`src/rtl/background_sequencer_pkg.sv`:
```
// rtl/background_sequencer_pkg.sv - shared scene types for the background renderer
package background_sequencer_pkg;

  typedef enum logic [1:0] {BG_DAY, BG_DUSK, BG_SUNSET, BG_NIGHT} bg_stage_t;

  localparam int BG_NUM_STAGES = 4;

  function automatic logic [BG_NUM_STAGES-1:0] bg_onehot(input bg_stage_t s);
    return {{(BG_NUM_STAGES-1){1'b0}}, 1'b1} << s;
  endfunction

endpackage

```
`src/rtl/frame_dwell_counter.sv`:
```
// rtl/frame_dwell_counter.sv - saturating frame counter with dwell/attract compare flags
module frame_dwell_counter #(
  parameter int MIN_DWELL_FRAMES = 60,
  parameter int ATTRACT_FRAMES   = 300
) (
  input  logic clock,
  input  logic reset,
  input  logic clear,
  input  logic enable,
  output logic ge_min,
  output logic ge_attract
);

  localparam int SAT = (MIN_DWELL_FRAMES > ATTRACT_FRAMES) ? MIN_DWELL_FRAMES : ATTRACT_FRAMES;
  localparam int W   = $clog2(SAT + 1);

  logic [W-1:0] count;

  always_ff @(posedge clock) begin
    if (reset || clear) begin
      count <= '0;
    end else if (enable && count != W'(SAT)) begin
      count <= count + 1'b1;
    end
  end

  // Integer compares keep a zero threshold from degenerating into an always-true unsigned test.
  always_comb begin
    ge_min     = int'(count) >= MIN_DWELL_FRAMES;
    ge_attract = int'(count) >= ATTRACT_FRAMES - 1;
  end

endmodule

```
`src/rtl/background_sequencer.sv`:
```
// rtl/background_sequencer.sv - picks the sky scene from score or attract timer, frame-aligned
module background_sequencer
  import background_sequencer_pkg::*;
#(
  parameter int POINTS_PER_STAGE = 3,
  parameter int MIN_DWELL_FRAMES = 60,
  parameter int ATTRACT_FRAMES   = 300
) (
  input  logic       clock,
  input  logic       reset,
  input  logic       frame_done,
  input  logic       point_scored,
  input  logic       new_game,
  input  logic       attract,
  output logic       background_1,
  output logic       background_2,
  output logic       background_3,
  output logic       background_4,
  output logic [1:0] stage,
  output logic       stage_changed
);

  localparam int PT_W = $clog2(POINTS_PER_STAGE + 1);

  bg_stage_t                  stage_q;
  bg_stage_t                  stage_nxt;
  bg_stage_t                  target;
  logic [PT_W-1:0]            pt_cnt;
  logic                       clear_pend;
  logic [BG_NUM_STAGES-1:0]   bg_q;
  logic                       stage_changed_q;
  logic                       ge_min;
  logic                       ge_attract;
  logic                       do_clear;
  logic                       do_step;
  logic                       attract_step;

  frame_dwell_counter #(
    .MIN_DWELL_FRAMES(MIN_DWELL_FRAMES),
    .ATTRACT_FRAMES  (ATTRACT_FRAMES)
  ) u_dwell (
    .clock     (clock),
    .reset     (reset),
    .clear     (do_clear | do_step),
    .enable    (frame_done),
    .ge_min    (ge_min),
    .ge_attract(ge_attract)
  );

  // Scene decisions only on frame_done, highest priority first.
  always_comb begin
    do_clear     = 1'b0;
    do_step      = 1'b0;
    attract_step = 1'b0;
    stage_nxt    = stage_q;
    if (frame_done) begin
      if (clear_pend) begin
        do_clear  = 1'b1;
        stage_nxt = BG_DAY;
      end else if (attract && ge_attract) begin
        do_step      = 1'b1;
        attract_step = 1'b1;
        stage_nxt    = bg_stage_t'(stage_q + 2'd1);
      end else if (!attract && (stage_q < target) && ge_min) begin
        do_step   = 1'b1;
        stage_nxt = bg_stage_t'(stage_q + 2'd1);
      end
    end
  end

  always_ff @(posedge clock) begin
    if (reset) begin
      stage_q         <= BG_DAY;
      bg_q            <= bg_onehot(BG_DAY);
      stage_changed_q <= 1'b0;
      target          <= BG_DAY;
      pt_cnt          <= '0;
      clear_pend      <= 1'b0;
    end else begin
      stage_q         <= stage_nxt;
      bg_q            <= bg_onehot(stage_nxt);
      stage_changed_q <= (stage_nxt != stage_q);
      if (do_clear) clear_pend <= 1'b0;
      if (attract_step) target <= stage_nxt;
      // new_game is placed last so it overrides a same-cycle clear consumption.
      if (new_game) begin
        pt_cnt     <= '0;
        target     <= BG_DAY;
        clear_pend <= 1'b1;
      end else if (point_scored && !attract) begin
        if (pt_cnt == PT_W'(POINTS_PER_STAGE - 1)) begin
          pt_cnt <= '0;
          if (target != BG_NIGHT) target <= bg_stage_t'(target + 2'd1);
        end else begin
          pt_cnt <= pt_cnt + 1'b1;
        end
      end
    end
  end

  assign background_1  = bg_q[0];
  assign background_2  = bg_q[1];
  assign background_3  = bg_q[2];
  assign background_4  = bg_q[3];
  assign stage         = stage_q;
  assign stage_changed = stage_changed_q;

endmodule

```
`config.mk`:
```
export PLATFORM = asap7
export DESIGN_NAME = background_sequencer
export DESIGN_NICKNAME = d
export VERILOG_FILES = /design/src/rtl/background_sequencer_pkg.sv /design/src/rtl/frame_dwell_counter.sv /design/src/rtl/background_sequencer.sv
export SDC_FILE = /design/constraint.sdc
export NUM_CORES = 1
export LEC_CHECK = 0
export ABC_AREA = 1
export BUFFER_PORTS_ARGS = -buffer_cell BUFx2_ASAP7_75t_R
export CORE_ASPECT_RATIO = 0.75
export CORE_UTILIZATION = 57
export CORNER = BC
export DETAILED_ROUTE_END_ITERATION = 6
export PLACE_DENSITY = 0.8
export SETUP_SLACK_MARGIN = 5.0
export SLEW_MARGIN = 20
export SYNTH_ARGS = -nofsm -noshare
export SYNTH_HDL_FRONTEND = slang
export SYNTH_SLANG_ARGS = --single-unit
```
`constraint.sdc`:
```
# times in ps, capacitances in fF
create_clock -name clock -period 310 [get_ports clock]
set_input_delay 62 -clock clock [delete_from_list [all_inputs] [get_ports clock]]
set_output_delay 62 -clock clock [all_outputs]
set_load 5 [all_outputs]
```
`asap7_excerpts/config.mk`:
```
# Some lines of asap7/config.mk
# The design's config.mk overrides what is set with ?=.
export DONT_USE_CELLS          = *x1p*_ASAP7* *xp*_ASAP7*
export DONT_USE_CELLS          += SDF* ICG*
export IO_PLACER_H             ?= M4
export IO_PLACER_V             ?= M5
export PLACE_DENSITY ?= 0.60
export MIN_ROUTING_LAYER       ?= M2
export MIN_CLK_ROUTING_LAYER   ?= M4
export MAX_ROUTING_LAYER       ?= M7
```
`asap7_excerpts/tech.lef`:
```
# Some lines of asap7/lef/asap7_tech_1x_201209.lef
LAYER M1
  TYPE ROUTING ;
  DIRECTION VERTICAL ;
  PITCH 0.036 ;
  WIDTH 0.018 ;
END M1
LAYER M2
  TYPE ROUTING ;
  DIRECTION HORIZONTAL ;
  WIDTH 0.018 ;
  PITCH 0.045 0.036 ;
END M2
LAYER M3
  TYPE ROUTING ;
  DIRECTION VERTICAL ;
  PITCH 0.036 ;
  WIDTH 0.018 ;
END M3
LAYER M4
  TYPE ROUTING ;
  DIRECTION HORIZONTAL ;
  PITCH 0.048 ;
  WIDTH 0.024 ;
END M4
LAYER M5
  TYPE ROUTING ;
  DIRECTION VERTICAL ;
  PITCH 0.048 ;
  WIDTH 0.024 ;
END M5
LAYER M6
  TYPE ROUTING ;
  DIRECTION HORIZONTAL ;
  PITCH 0.064 ;
  WIDTH 0.032 ;
END M6
LAYER M7
  TYPE ROUTING ;
  DIRECTION VERTICAL ;
  PITCH 0.064 ;
  WIDTH 0.032 ;
  TYPE ROUTING ;
  DIRECTION VERTICAL ;
END M7
# Some lines of asap7/lef/asap7sc7p5t_28_R_1x_220121a.lef
SITE asap7sc7p5t
  CLASS CORE ;
  SIZE 0.054 BY 0.270 ;
END asap7sc7p5t
```
`asap7_excerpts/setRC.tcl`:
```
# Some lines of asap7/setRC.tcl
# Resistance in kohm and capacitance in fF, per um of wire. Final timing uses extracted values instead.
set_layer_rc -layer M2 -resistance 4.62311E-02 -capacitance 1.84542E-01
set_layer_rc -layer M3 -resistance 3.63251E-02 -capacitance 1.53955E-01
set_layer_rc -layer M4 -resistance 2.03083E-02 -capacitance 1.89434E-01
set_layer_rc -layer M5 -resistance 1.93005E-02 -capacitance 1.71593E-01
set_layer_rc -layer M6 -resistance 1.18619E-02 -capacitance 1.76146E-01
set_layer_rc -layer M7 -resistance 1.25311E-02 -capacitance 1.47030E-01
set_wire_rc -signal -resistance 3.23151E-02 -capacitance 1.73323E-01
set_wire_rc -clock -resistance 5.13971E-02 -capacitance 1.44549E-01
```
`asap7_excerpts/cells.lib`:
```
/* Parts of the Liberty data used for synthesis and timing (excerpt, values as in the source). It
   holds, for a selection of cell families, the type with the most total area after synthesis of run
   1. It also covers part of the worst setup path after layout of run 1. Some of that path's arcs
   have their delay table, in full. Further tables are examples, with their first few index points
   only. All files have the units and conditions of the first. Everything else is left out. */
/* asap7/lib/NLDM/asap7sc7p5t_AO_RVT_FF_nldm_211120.lib.gz */
library (asap7sc7p5t_AO_RVT_FF_nldm_211120) {
  delay_model : table_lookup;
  capacitive_load_unit (1,ff);
  leakage_power_unit : "1pW";
  time_unit : "1ps";
  voltage_unit : "1V";
  nom_temperature : 0;
  nom_voltage : 0.77;
  operating_conditions (PVT_0P77V_0C) {
    process : 1;
    temperature : 0;
    voltage : 0.77;
  }
  cell (AOI21x1_ASAP7_75t_R) {
    area : 0.11664;
    leakage_power () {
      value : 80.7926;
    }
    pin (Y) {
      direction : output;
      function : "(!A1 * !B) + (!A2 * !B)";
    }
    pin (A1) {
      direction : input;
      capacitance : 1.23979;
      rise_capacitance : 1.22328;
      fall_capacitance : 1.23979;
    }
    pin (A2) {
      direction : input;
      capacitance : 1.08977;
      rise_capacitance : 1.08884;
      fall_capacitance : 1.08977;
    }
    pin (B) {
      direction : input;
      capacitance : 1.24162;
      rise_capacitance : 1.24162;
      fall_capacitance : 1.23913;
    }
  }
}
/* asap7/lib/NLDM/asap7sc7p5t_INVBUF_RVT_FF_nldm_220122.lib.gz */
library (asap7sc7p5t_INVBUF_RVT_FF_nldm_211120) {
  cell (INVx1_ASAP7_75t_R) {
    area : 0.04374;
    leakage_power () {
      value : 32.6162;
    }
    pin (Y) {
      direction : output;
      function : "!A";
    }
    pin (A) {
      direction : input;
      capacitance : 0.683716;
      rise_capacitance : 0.683678;
      fall_capacitance : 0.683716;
    }
  }
}
/* asap7/lib/NLDM/asap7sc7p5t_OA_RVT_FF_nldm_211120.lib.gz */
library (asap7sc7p5t_OA_RVT_FF_nldm_211120) {
  lu_table_template (delay_template_7x7_x1) {
    variable_1 : input_net_transition;
    variable_2 : total_output_net_capacitance;
  }
  cell (OAI21x1_ASAP7_75t_R) {
    area : 0.11664;
    pin (Y) {
      direction : output;
      function : "(!A1 * !A2) + (!B)";
      timing () {
        related_pin : "A2";
        timing_sense : negative_unate;
        timing_type : combinational;
        cell_rise (delay_template_7x7_x1) {
          index_1 ("5, 10, 20, 40, 80, 160, 320");
          index_2 ("0.72, 1.44, 2.88, 5.76, 11.52, 23.04, 46.08");
          values ( \
            "7.62249, 9.5004, 13.1941, 20.5259, 35.1274, 64.3086, 122.646", \
            "8.79694, 10.7015, 14.4116, 21.754, 36.3768, 65.5727, 123.861", \
            "10.6223, 12.7978, 16.8088, 24.1873, 38.8103, 68.0325, 126.366", \
            "13.2696, 15.9262, 20.5735, 28.794, 43.4584, 72.717, 131.206", \
            "17.2274, 20.5181, 26.2519, 36.0986, 52.9224, 82.4706, 140.835", \
            "23.354, 27.4966, 34.5892, 46.7621, 66.4664, 100.974, 160.968", \
            "32.9131, 38.2257, 47.4283, 62.7154, 87.3468, 128.026, 197.173" \
          );
        }
      }
    }
    pin (A1) {
      direction : input;
      capacitance : 1.23921;
      rise_capacitance : 1.23921;
      fall_capacitance : 1.22492;
    }
    pin (A2) {
      direction : input;
      capacitance : 1.07892;
      rise_capacitance : 1.07761;
      fall_capacitance : 1.07892;
    }
    pin (B) {
      direction : input;
      capacitance : 1.37889;
      rise_capacitance : 1.37827;
      fall_capacitance : 1.37889;
    }
  }
}
/* asap7/lib/NLDM/asap7sc7p5t_SIMPLE_RVT_FF_nldm_211120.lib.gz */
library (asap7sc7p5t_SIMPLE_RVT_FF_nldm_250407) {
  cell (NOR2x1_ASAP7_75t_R) {
    area : 0.08748;
    cell_leakage_power : 45.8729;
    leakage_power () {
      value : 45.8729;
    }
    pin (Y) {
      direction : output;
      function : "(!A * !B)";
    }
    pin (A) {
      direction : input;
      capacitance : 1.08944;
      rise_capacitance : 1.05275;
      fall_capacitance : 1.08944;
    }
    pin (B) {
      direction : input;
      capacitance : 1.10419;
      rise_capacitance : 1.10419;
      fall_capacitance : 1.10223;
    }
  }
}
/* asap7/lib/NLDM/asap7sc7p5t_SEQ_RVT_FF_nldm_220123.lib */
library (asap7sc7p5t_SEQ_RVT_FF_nldm_220123) {
  lu_table_template (delay_template_7x7) {
    variable_1 : input_net_transition;
    variable_2 : total_output_net_capacitance;
  }
  power_lut_template (passive_power_template_7x1) {
    variable_1 : input_transition_time;
  }
  cell (DFFHQNx1_ASAP7_75t_R) {
    area : 0.2916;
    leakage_power () {
      value : 150.698;
    }
    pin (QN) {
      direction : output;
      function : "IQN";
      timing () {
        related_pin : "CLK";
        timing_sense : non_unate;
        timing_type : rising_edge;
        cell_rise (delay_template_7x7) {
          index_1 ("5, 10, 20, 40, 80, 160, 320");
          index_2 ("0.72, 1.44, 2.88, 5.76, 11.52, 23.04, 46.08");
          values ( \
            "33.7549, 37.0862, 42.5329, 51.6495, 67.6078, 98.0141, 158.312", \
            "35.3278, 38.6193, 44.0722, 53.2093, 69.1807, 99.5755, 159.863", \
            "37.8917, 41.225, 46.6707, 55.7888, 71.7458, 102.15, 162.447", \
            "41.5975, 44.9369, 50.3807, 59.4977, 75.4545, 105.863, 166.15", \
            "46.4214, 49.7606, 55.2055, 64.3239, 80.2705, 110.691, 170.977", \
            "52.6827, 56.0193, 61.4665, 70.5944, 86.5556, 116.977, 177.287", \
            "60.1412, 63.481, 68.9239, 78.0464, 94.0076, 124.42, 184.711" \
          );
        }
      }
    }
    pin (CLK) {
      direction : input;
      capacitance : 0.52201;
      rise_capacitance : 0.517449;
      fall_capacitance : 0.52201;
      internal_power () {
        when : "(!D * !QN)";
        fall_power (passive_power_template_7x1) {
          index_1 ("5, 10");
          values ( \
            "0.729938, 0.724046" \
          );
        }
      }
    }
    pin (D) {
      direction : input;
      capacitance : 0.62135;
      rise_capacitance : 0.62135;
      fall_capacitance : 0.619256;
    }
    ff (IQN,IQNN) {
      clocked_on : "CLK";
      next_state : "!D";
    }
  }
}
```
=== Word level (Yosys, flattened, before mapping) ===
Index checks and enable logic that the tools add are counted.

* Logic and storage cells: 49
* Bits of input ports: 6
* Register bits after elaboration: 21

* Mux-type cells: 20
* Bitwise logic cells: 1
* Shifts and indexed selects: 1
* Reduce and logical (&&, ||, !) cells: 9
* Add/subtract/negate cells: 4
* Magnitude comparators: 3
* Equality and inequality tests: 4

{| class="wikitable"
|+ Operator list
! cell !! number
|-
| 2-to-1 mux 2 bit || 9
|-
| 2-to-1 mux 1 bit || 11
|-
| adder 9 x 1 -> 9 bit, second input constant || 1
|-
| greater-or-equal comparator 9 x 6 -> 1 bit, second input constant || 1
|-
| greater-or-equal comparator 9 bit, second input constant || 1
|-
| != test 9 bit, second input constant || 1
|-
| adder 2 x 1 -> 2 bit, second input constant || 3
|-
| logical AND 1 bit || 5
|-
| << shifter 1 x 2 -> 4 bit, first input constant || 1
|-
| equality test 2 bit, second input constant || 1
|-
| less-than comparator 2 bit || 1
|-
| != test 2 bit || 1
|-
| != test 2 bit, second input constant || 1
|-
| nonzero test 2 bit || 1
|-
| OR reduction 2 bit || 1
|-
| logical NOT 1 bit || 1
|-
| logical OR 1 bit || 1
|-
| OR 1 bit || 1
|}

=== Depth between registers and ports, before layout ===
Gate-level depths: netlist of run 1.

* Word-level depth: 11
* Depth in mapped cells: 11

=== Cells and area by module ===
A second synthesis of run 1 with hierarchy kept.

* Cells, all modules: 163
* Area, all modules: 19.843 um^2

{| class="wikitable"
|+ Modules (own cells, without submodules)
! module !! cells an instance !! area an instance (um^2) !! times used
|-
| background_sequencer || 85 || 9.987 || 1
|-
| frame_dwell_counter || 78 || 9.856 || 1
|}

=== Least setup slack after synthesis of run 1 ===
Ideal clock, no wire load.

* Path type: register to register
* Start point: register stage_q[1] (netlist: stage[1])
* End point: register bg_q[2]
* Required time: 294.6 ps
* Cell stages (with the launch flop): 11
* Arrival: 191.4 ps
* Path slack: 103.2 ps
* Cell sequence: DFFHQNx1 -> INVx5 -> AO21x1 -> NOR2x1 -> NAND2x1 -> INVx2 -> OAI21x1 -> NOR2x1 -> XOR2x2 -> NAND2x1 -> NOR2x1

* Word-level cells in the longest chain between the ends: 8
* Elaborated cells between the ends (all ways): 9
* Those cells by class: add/sub (1); order compare (1); shift (1); mux (4); reduce/logical (2)

{| class="wikitable"
|+ RTL lines
! element !! RTL line !! RTL
|-
| start, declared || background_sequencer.sv:25 || <nowiki>bg_stage_t stage_q;</nowiki>
|-
| start signal, assigned || background_sequencer.sv:80 || <nowiki>stage_q <= stage_nxt;</nowiki>
|-
| less-than comparator 2 bit || background_sequencer.sv:64 || <nowiki>end else if (!attract && (stage_q < target) && ge_min) begin</nowiki>
|-
| logical AND 1 bit (2 in a row) || background_sequencer.sv:64 ||
|-
| 2-to-1 mux 2 bit || background_sequencer.sv:64 ||
|-
| 2-to-1 mux 2 bit || background_sequencer.sv:60 || <nowiki>end else if (attract && ge_attract) begin</nowiki>
|-
| 2-to-1 mux 2 bit || background_sequencer.sv:57 || <nowiki>if (clear_pend) begin</nowiki>
|-
| 2-to-1 mux 2 bit * || background_sequencer.sv:56 || <nowiki>if (frame_done) begin</nowiki>
|-
| << shifter 1 x 2 -> 4 bit * || background_sequencer_pkg.sv:9 || <nowiki>return {{(BG_NUM_STAGES-1){1'b0}}, 1'b1} << s;</nowiki>
|-
| end signal, assigned || background_sequencer.sv:74 || <nowiki>bg_q <= bg_onehot(BG_DAY);</nowiki>
|-
| end signal, assigned || background_sequencer.sv:81 || <nowiki>bg_q <= bg_onehot(stage_nxt);</nowiki>
|-
| end, declared || background_sequencer.sv:30 || <nowiki>logic [BG_NUM_STAGES-1:0] bg_q;</nowiki>
|}

Mark *: on every way between the ends. The rest lies on a longest branch, timed or not.
A chain may end at the register's enable or synchronous reset.

=== Worst setup path in the final report of run 1 ===
* Start point: register u_dwell.count[8]
* End point: register bg_q[2]

* Word-level cells in the longest chain between the ends: 7
* Elaborated cells between the ends (all ways): 9
* Those cells by class: order compare (2); shift (1); mux (4); reduce/logical (2)

{| class="wikitable"
|+ RTL lines
! element !! RTL line !! RTL
|-
| start, declared || frame_dwell_counter.sv:17 || <nowiki>logic [W-1:0] count;</nowiki>
|-
| start signal, assigned || frame_dwell_counter.sv:23 || <nowiki>count <= count + 1'b1;</nowiki>
|-
| greater-or-equal comparator 9 x 6 -> 1 bit || frame_dwell_counter.sv:29 || <nowiki>ge_min = int'(count) >= MIN_DWELL_FRAMES;</nowiki>
|-
| logical AND 1 bit || background_sequencer.sv:64 ||
|-
| 2-to-1 mux 2 bit || background_sequencer.sv:64 ||
|-
| 2-to-1 mux 2 bit * || background_sequencer.sv:60 ||
|-
| 2-to-1 mux 2 bit * || background_sequencer.sv:57 ||
|-
| 2-to-1 mux 2 bit * || background_sequencer.sv:56 ||
|-
| << shifter 1 x 2 -> 4 bit * || background_sequencer_pkg.sv:9 ||
|}

Marked as above.

=== Use of the excerpt's cells after synthesis of run 1 ===
{| class="wikitable"
|+ Instances and area
! cell type !! number !! area of all instances (um^2)
|-
| DFFHQNx1 || 21 || 6.124
|-
| NOR2x1 || 15 || 1.312
|-
| INVx1 || 27 || 1.181
|-
| AOI21x1 || 10 || 1.166
|-
| OAI21x1 || 6 || 0.700
|-
| types not in the excerpt (20) || 68 || 7.071
|-
| total || 147 || 17.554
|}

=== Slew, load and delay along the final worst setup path of run 1 ===
Extracted parasitics: loads include the wires, and delays are computed at the effective capacitance, not at the whole load.

* Path type: register to register
* Launch clock arrival: 35.0 ps

{| class="wikitable"
|+ Arcs
! cell type !! arc !! edge in and out !! input wire delay (ps) !! input slew (ps) !! output load (fF) !! arc delay (ps)
|-
| DFFHQNx1 || CLK -> QN || rise -> rise || 0.0 || 26.1 || 6.45 || 58.6
|-
| NOR2x2 || A -> Y || rise -> fall || 0.6 || 47.1 || 3.14 || 18.1
|-
| INVx1 || A -> Y || fall -> rise || 0.1 || 20.2 || 1.07 || 10.1
|-
| NOR2x1 || A -> Y || rise -> fall || 0.0 || 11.9 || 2.84 || 14.1
|-
| NAND2x1 || B -> Y || fall -> rise || 0.3 || 19.8 || 1.19 || 11.8
|-
| AOI21x1 || A2 -> Y || rise -> fall || 0.1 || 13.0 || 2.13 || 10.4
|-
| OAI21x1 || A2 -> Y || fall -> rise || 0.3 || 17.5 || 6.40 || 25.1
|-
| NOR2x1 || B -> Y || rise -> fall || 0.4 || 43.6 || 1.10 || 13.2
|-
| XOR2x2 || A -> Y || fall -> rise || 0.1 || 18.4 || 2.42 || 28.9
|-
| NAND2x1 || B -> Y || rise -> fall || 0.1 || 12.0 || 1.24 || 7.9
|-
| NOR2x1 || B -> Y || fall -> rise || 0.1 || 13.3 || 0.67 || 7.8
|}

* Arrival: 243.0 ps
* Required time: 337.7 ps
* Path slack: 94.6 ps

==> run_results.csv, run 1 <==
group,metric,value,unit
logic_synthesis,synth_largest_area_cell,"DFFHQNx1_ASAP7_75t_R",
global_routing,use_m2,15.06,%
detailed_routing,drt-initial-drc-count,25,
placement,finalWeightedCongestion,0.4740,
clock_network,ctsLongestPathBuffers,2,
global_routing,grt_pass1_vias,1103,
clock_network,cts_hold_repair.buffers,0,
worst_setup_path,r2r_cells,10,
clock_network,clock-sinks,21,
worst_setup_path,critical_path.most_common_cell,"NOR2x1_ASAP7_75t_R",
floorplanning,die_width,8.408,um
logic_synthesis,synth-seq-cells,21,
detailed_routing,detail_route.wl_per_cell,1.323,um
hold_path,hold_class,"primary input to flip-flop",
detailed_routing,detailedRoute.firstPassIterationCount,2,
timing,final_min_period_over_clock_period,69.47,%
global_routing,track_usage,6.537,%
logic_synthesis,mappedNetlistNets,153,
floorplanning,floorplan.die_area,57.22,um^2
worst_setup_path,timing.critical_path.from_type,"flip-flop",
detailed_routing,detail-route-antenna-nets,0,
worst_setup_path,ff2ff_setup_slack,95,ps
global_routing,busiest_metal_layer_after_global_routing,"M2",
worst_setup_path,cp_data_required_time,338,ps
placement,placement.io_buffers,12,
timing,number_of_failing_setup_endpoints_in_the_final_timing_report,0,
layout,area_delta_synth_final,11.96,%
placement,dpl.cell_count,191,
timing,finalWorstPathRequiredPeriod,215.4,ps
clock_network,cts_tree,"built",
logic_synthesis,synthesis.instances,147,
floorplanning,io-pin-count,13,
timing,max_freq,4.643,GHz
layout,most_common_cell_after_layout_fill_and_taps_aside,"INVx1_ASAP7_75t_R",
worst_setup_path,worst_r2r_endpoint,"bg_q[2]",
floorplanning,placement_rows,17,
layout,final_cell_mix,"INVx1_ASAP7_75t_R (27), DFFHQNx1_ASAP7_75t_R (21), NOR2x1_ASAP7_75t_R (15), BUFx2_ASAP7_75t_R (15)",
worst_setup_path,worstPathCellList,"NOR2x2, INVx1, NOR2x1, NAND2x1, AOI21x1, OAI21x1, NOR2x1, XOR2x2, NAND2x1, NOR2x1",
run,cap_violations,0,
worst_setup_path,crit_fanout,5,
logic_synthesis,mean_instance_size_in_the_synthesized_netlist,0.1194,um^2
detailed_routing,dr_vias_cell,5.959,
timing,grt_setup_unrepaired,"no",
worst_setup_path,slowest_delay,59,ps
clock_network,cts_buffers,3,
clock_network,insertion_delay,36,ps
worst_setup_path,worst-setup-path-type,"flip-flop to flip-flop",
placement,cell_area_after_placement,19.20,um^2
timing,fin_skew,3.672,ps
clock_network,root_buffer,"BUFx2_ASAP7_75t_R",
layout,fin_nets,168,
logic_synthesis,synth.top_cells.by_area,"DFFHQNx1_ASAP7_75t_R (35%), NOR2x1_ASAP7_75t_R (7.5%), INVx1_ASAP7_75t_R (6.7%)",
logic_synthesis,post_synth_instance_area,17.55,um^2
outcome,status,"finished, final reports clean",
power_and_ir_drop,power.total,0.1875,mW
logic_synthesis,synthesis.yosys.warnings,1,
global_routing,use_m4,2.815,%
layout,fraction_of_final_layout_cells_sized_beyond_drive_strength_1,26.71,%
timing,finalMaxSlewViolations,0,
worst_setup_path,crit_family,"simple AND/OR/NAND/NOR gates",
placement,detailed_place_hpwl,210.7,um
clock_network,worst_setup_hold_path_clk_slew,26,ps
logic_synthesis,synth_cell_types,25,
worst_setup_path,worstReg2RegStart,"u_dwell.count[8]",
global_routing,grt_remaining_overflow,0,
detailed_routing,detailroute.via_count,1162,
detailed_routing,totalWireLength,258,um
hold_path,holdPathStages,3,
power_and_ir_drop,power.density_cell_area,9543,nW/um^2
hold_path,worst_hold_path.endpoint,"stage_changed",
worst_setup_path,cp_data_arrival_time,243,ps
worst_setup_path,cp-end-kind,"flip-flop",
logic_synthesis,synth.yosys.seq_area_share,34.88,%
layout,fin_area,19.65,um^2
layout,fin_cells,195,
timing,hold_viol,0,
logic_synthesis,synthDominantCellAreaShare,34.88,%
clock_network,post_cts_resized,0,
timing,relSlewSlack,83.15,%
power_and_ir_drop,total_leakage_power,11.77,nW
timing,tightestPinTransition,53.91,ps
global_routing,m3_usage,12.14,%
floorplanning,design.core.area,29.25,um^2
detailed_routing,remaining_drc_errors,0,
clock_network,post-cts-setup-buffers,0,
global_routing,grt_start_max_net_pins,13,
worst_setup_path,cp_num_buf_inv,1,
worst_setup_path,crit_path_top_delay_cell,"DFFHQNx1_ASAP7_75t_R",
hold_path,hp-start,"reset",
clock_network,cts-htree-levels,1,
layout,antenna_cells_inserted,0,
floorplanning,floorplan.initialDensity,60.02,%
global_routing,grt_first_pass_wirelength,459,um
power_and_ir_drop,peakVddDrop,2317,uV
timing,total_neg_setup_slack,0,ps
floorplanning,die_h,6.806,um
==> state kept, by name (all words and copies together), names as in the netlist <==
name,cells
clear_pend,1
stage_changed,1
pt_cnt,2
u_dwell.count,9
bg_q,4
stage,2
target,2
==> stage by stage <==
stage                     hold slack [ps]  setup slack (ps)  util (%)
after detailed placement            50.89             90.01     65.65
final                               44.78             94.64     67.20
after global routing                43.35             88.04     67.20
after CTS                           44.44             95.56     67.20
after global placement              50.10             91.08     65.65
after floorplan                     46.66             103.2         -
==> layout make-up <==
class                           count  area (um^2)
Multi-Input combinational cell     91        9.594
Fill cell                         158        9.594
Sequential cell                    21        6.124
Inverter                           33        1.618
Tap cell                           34       0.9914
Timing Repair Buffer               12       0.8748
Clock buffer                        4       0.4520
==> power breakdown <==
part,internal [mW],switching (mW)
clock,0.0350,0.0332
sequential,0.103,0.00150
combinational,0.00581,0.00895
total,0.144,0.0437
==> how the worst max path moves through the flow <==
stage	start	endpoint	cells after the start
4_1_cts	u_dwell.count[8]	bg_q[2]	10
5_1_grt	u_dwell.count[2]	u_dwell.count[0]	10
6_report	u_dwell.count[8]	bg_q[2]	10
3_3_place_gp	attract	u_dwell.count[5]	9
3_5_place_dp	attract	u_dwell.count[5]	9
2_1_floorplan	stage[1]	bg_q[2]	10
==> cells in the mapped netlist (all sizes together) <==
cell type  count
AO21          11
OA211          3
NAND2         14
XOR2           2
OR4            1
AOI21         10
OAI21          6
BUF            2
DFFHQN        21
AOI22          1
INV           33
NOR2          19
AND2           6
OA21           4
AND3           9
AOI211         1
NAND3          4
==> routing by layer <==
metal,wire length [um],vias up
M6,0,0
M1,-,487
M4,17,9
M7,0,-
M3,115,38
M2,117,628
M5,8,0
==> tightest hold or removal path, delay by kind of cell <==
kind | cells | cell delay (ps)
buf+inv | 2 | 18
simple gates | 1 | 13
==> logic make-up after synthesis <==
logic type             Yosys count  share of synthesized area [%]
AO/OA/AOI/OAI                   36                          22.26
XOR/XNOR                         2                          1.910
flip-flops                      21                          34.88
AND/OR/NAND/NOR                 53                          30.48
buffers and inverters           35                          10.47
(Power assumes the default switching activity.)
==> run 2: changes to the inputs <==
Clock period 310 ps to 200 ps, I/O delays scaled along.
==> run_results.csv, run 2 (synthesis results as in run 1) <==
group,metric,value,unit
worst_setup_path,crit_family,"simple AND/OR/NAND/NOR gates",
floorplanning,design.core.area,29.25,um^2
worst_setup_path,cp_data_required_time,229,ps
worst_setup_path,worst-setup-path-type,"flip-flop to flip-flop",
clock_network,cts-htree-levels,1,
power_and_ir_drop,power.density_cell_area,11950,nW/um^2
worst_setup_path,cp-end-kind,"flip-flop",
timing,finalHoldWorstSlack,23.93,ps
layout,area_delta_synth_final,25.67,%
hold_path,worst_hold_path.endpoint,"stage_changed",
layout,most_common_cell_after_layout_fill_and_taps_aside,"BUFx3_ASAP7_75t_R",
global_routing,grt_remaining_overflow,0,
power_and_ir_drop,internal_power,0.1980,mW
global_routing,grt_pass1_vias,1203,
power_and_ir_drop,power.share.combinational,10.1,%
worst_setup_path,cp_num_buf_inv,2,
clock_network,insertion_delay,35,ps
floorplanning,placement_rows,17,
clock_network,root_buffer,"BUFx2_ASAP7_75t_R",
outcome,status,"finished, final reports clean",
power_and_ir_drop,total_leakage_power,15.50,nW
layout,fin_area,22.06,um^2
detailed_routing,detailedRoute.firstPassIterationCount,5,
power_and_ir_drop,peakVddDrop,3522,uV
placement,placement.io_buffers,12,
power_and_ir_drop,seq_power_share,61.5,%
detailed_routing,detailroute.via_count,1266,
layout,largest-register,"u_dwell.count",
timing,postLayoutSetupSlackWorst,2.123,ps
worst_setup_path,wp_depth,11,
clock_network,cts_tree,"built",
timing,number_of_failing_setup_endpoints_in_the_final_timing_report,0,
floorplanning,floorplan.die_area,57.22,um^2
power_and_ir_drop,p_sw_share,24.84,%
worst_setup_path,r2r_cells,11,
worst_setup_path,crit_path_top_delay_cell,"DFFHQNx2_ASAP7_75t_R",
placement,dp_worst_setup_slack,-2.524,ps
detailed_routing,totalWireLength,290,um
global_routing,grt_start_max_net_pins,12,
timing,fin_skew,3.042,ps
timing,hold_viol,0,
hold_path,hp-start,"reset",
clock_network,cts_buffers,3,
floorplanning,io-pin-count,13,
timing,finalMaxSlewViolations,0,
global_routing,grt_first_pass_wirelength,505,um
placement,cell_area_after_placement,21.17,um^2
timing,finalWorstPathRequiredPeriod,197.9,ps
timing,final_min_period_over_clock_period,98.94,%
worst_setup_path,ff2ff_setup_slack,2,ps
worst_setup_path,crit_fanout,4,
floorplanning,die_width,8.408,um
timing,max_freq,5.054,GHz
placement,detailed_place_hpwl,244.6,um
clock_network,ctsLongestPathBuffers,2,
worst_setup_path,worstPathCellList,"INVx3, NOR2x1, NAND2x1, INVx2, NAND2x1, AOI21x1, OAI21x1, NOR2x1, XOR2x2, NAND2x1, NOR2x1",
floorplanning,die_h,6.806,um
detailed_routing,detail_route.wl_per_cell,1.300,um
clock_network,worst_setup_hold_path_clk_slew,26,ps
worst_setup_path,timing.critical_path.from_type,"flip-flop",
layout,largest_register_ffs,9,
power_and_ir_drop,clock_power_share,28.5,%
detailed_routing,remaining_drc_errors,0,
timing,relSlewSlack,87.18,%
layout,reg.largest.list,"u_dwell.count: 9 flops, bg_q: 4 flops",
run,cap_violations,0,
global_routing,track_usage,7.164,%
layout,final_cell_mix,"BUFx3_ASAP7_75t_R (28), INVx1_ASAP7_75t_R (27), BUFx2_ASAP7_75t_R (16)",
worst_setup_path,cp_data_arrival_time,227,ps
worst_setup_path,worstReg2RegStart,"u_dwell.count[2]",
hold_path,hold_class,"primary input to flip-flop",
detailed_routing,dr_vias_cell,5.677,
worst_setup_path,slowest_delay,56,ps
timing,grt_setup_unrepaired,"yes",
power_and_ir_drop,power.switching,0.06546,mW
detailed_routing,detail-route-antenna-nets,0,
floorplanning,floorplan.initialDensity,60.02,%
worst_setup_path,worst_r2r_endpoint,"bg_q[2]",
layout,fraction_of_final_layout_cells_sized_beyond_drive_strength_1,41.27,%
layout,antenna_cells_inserted,0,
detailed_routing,drt-initial-drc-count,5,
placement,finalWeightedCongestion,0.5001,
hold_path,holdPathStages,3,
clock_network,clock-sinks,21,
timing,tightestPinTransition,41.04,ps
layout,fin_nets,196,
## run 2: changes by cell type in the layout (fill, tap and decap cells not counted), sizes merged
cell,change
BUF,+28
## run 2: worst max-delay path by stage
stage | startpoint | to | slack (ps)
after detailed placement | u_dwell.count[5] | bg_q[2] | -3
after CTS | u_dwell.count[2] | bg_q[2] | 1
after global placement | u_dwell.count[2] | bg_q[2] | -1
after global routing | u_dwell.count[2] | u_dwell.count[0] | -4
final | u_dwell.count[2] | bg_q[2] | 2
after floorplan | stage[1] | bg_q[2] | -2
## run 2: layout make-up
type                    count  area, um^2
flip-flops and latches     21       6.211
inverters                  33       1.633
clock buffers               4      0.2916
fillers                   160       7.188
repair buffers             40       3.324
multi-input cells          91       9.608
well taps                  34      0.9914
## run 2: worst register-to-register path: cells and delay by family, from the launching register on
| family | cells | stage delay, ps |
|---|---|---|
| AOI/OAI and AO/OA | 2 | 34 |
| xor gates and xnor gates | 1 | 28 |
| and+or+nand+nor | 6 | 60 |
| buffers and inverters | 2 | 16 |
| DFF | 1 | 56 |
## run 2: power by group through the flow
| stage | Sequential [mW] | Combinational [mW] | Clock [mW] |
|---|---|---|---|
| 3_5_place_dp | 0.168 | 0.0253 | 0 |
| 2_1_floorplan | 0.168 | 0.0173 | 0 |
| 4_1_cts | 0.162 | 0.0258 | 0.0769 |
| 6_report | 0.162 | 0.0266 | 0.0750 |
| 5_1_grt | 0.162 | 0.0278 | 0.0816 |
| 3_3_place_gp | 0.168 | 0.0249 | 0 |
## run 2: per-layer routing
metal / wire length, um / part of all wire (%) / vias up / GRT usage (%)
M1: - / - / 543 / -
M2: 120 / 41 / 653 / 15.92
M3: 132 / 46 / 63 / 14.30
M4: 32 / 11 / 7 / 3.185
M5: 5 / 1.7 / 0 / 1.389
M6: 0 / 0 / 0 / 0
M7: 0 / 0 / - / 0
## run 2: per-stage QoR
step,util [%],power [mW],instances,TNS (ps)
2_1_floorplan,-,0.1855,147,-2.494
3_3_place_gp,72.38,0.1932,213,-2.302
3_5_place_dp,72.38,0.1936,213,-7.476
4_1_cts,74.43,0.2646,220,0
5_1_grt,75.42,0.2716,223,-13.33
6_report,75.42,0.2635,223,0
## run 2: repair_timing
action / CTS / global route
endpoints found under the setup margin: 8 / 14
setup buffers: 3 / 3
hold endpoints to repair: 0 / 0
gates resized for setup: 3 / 2
hold buffers: 0 / 0
pin swaps: 0 / 8
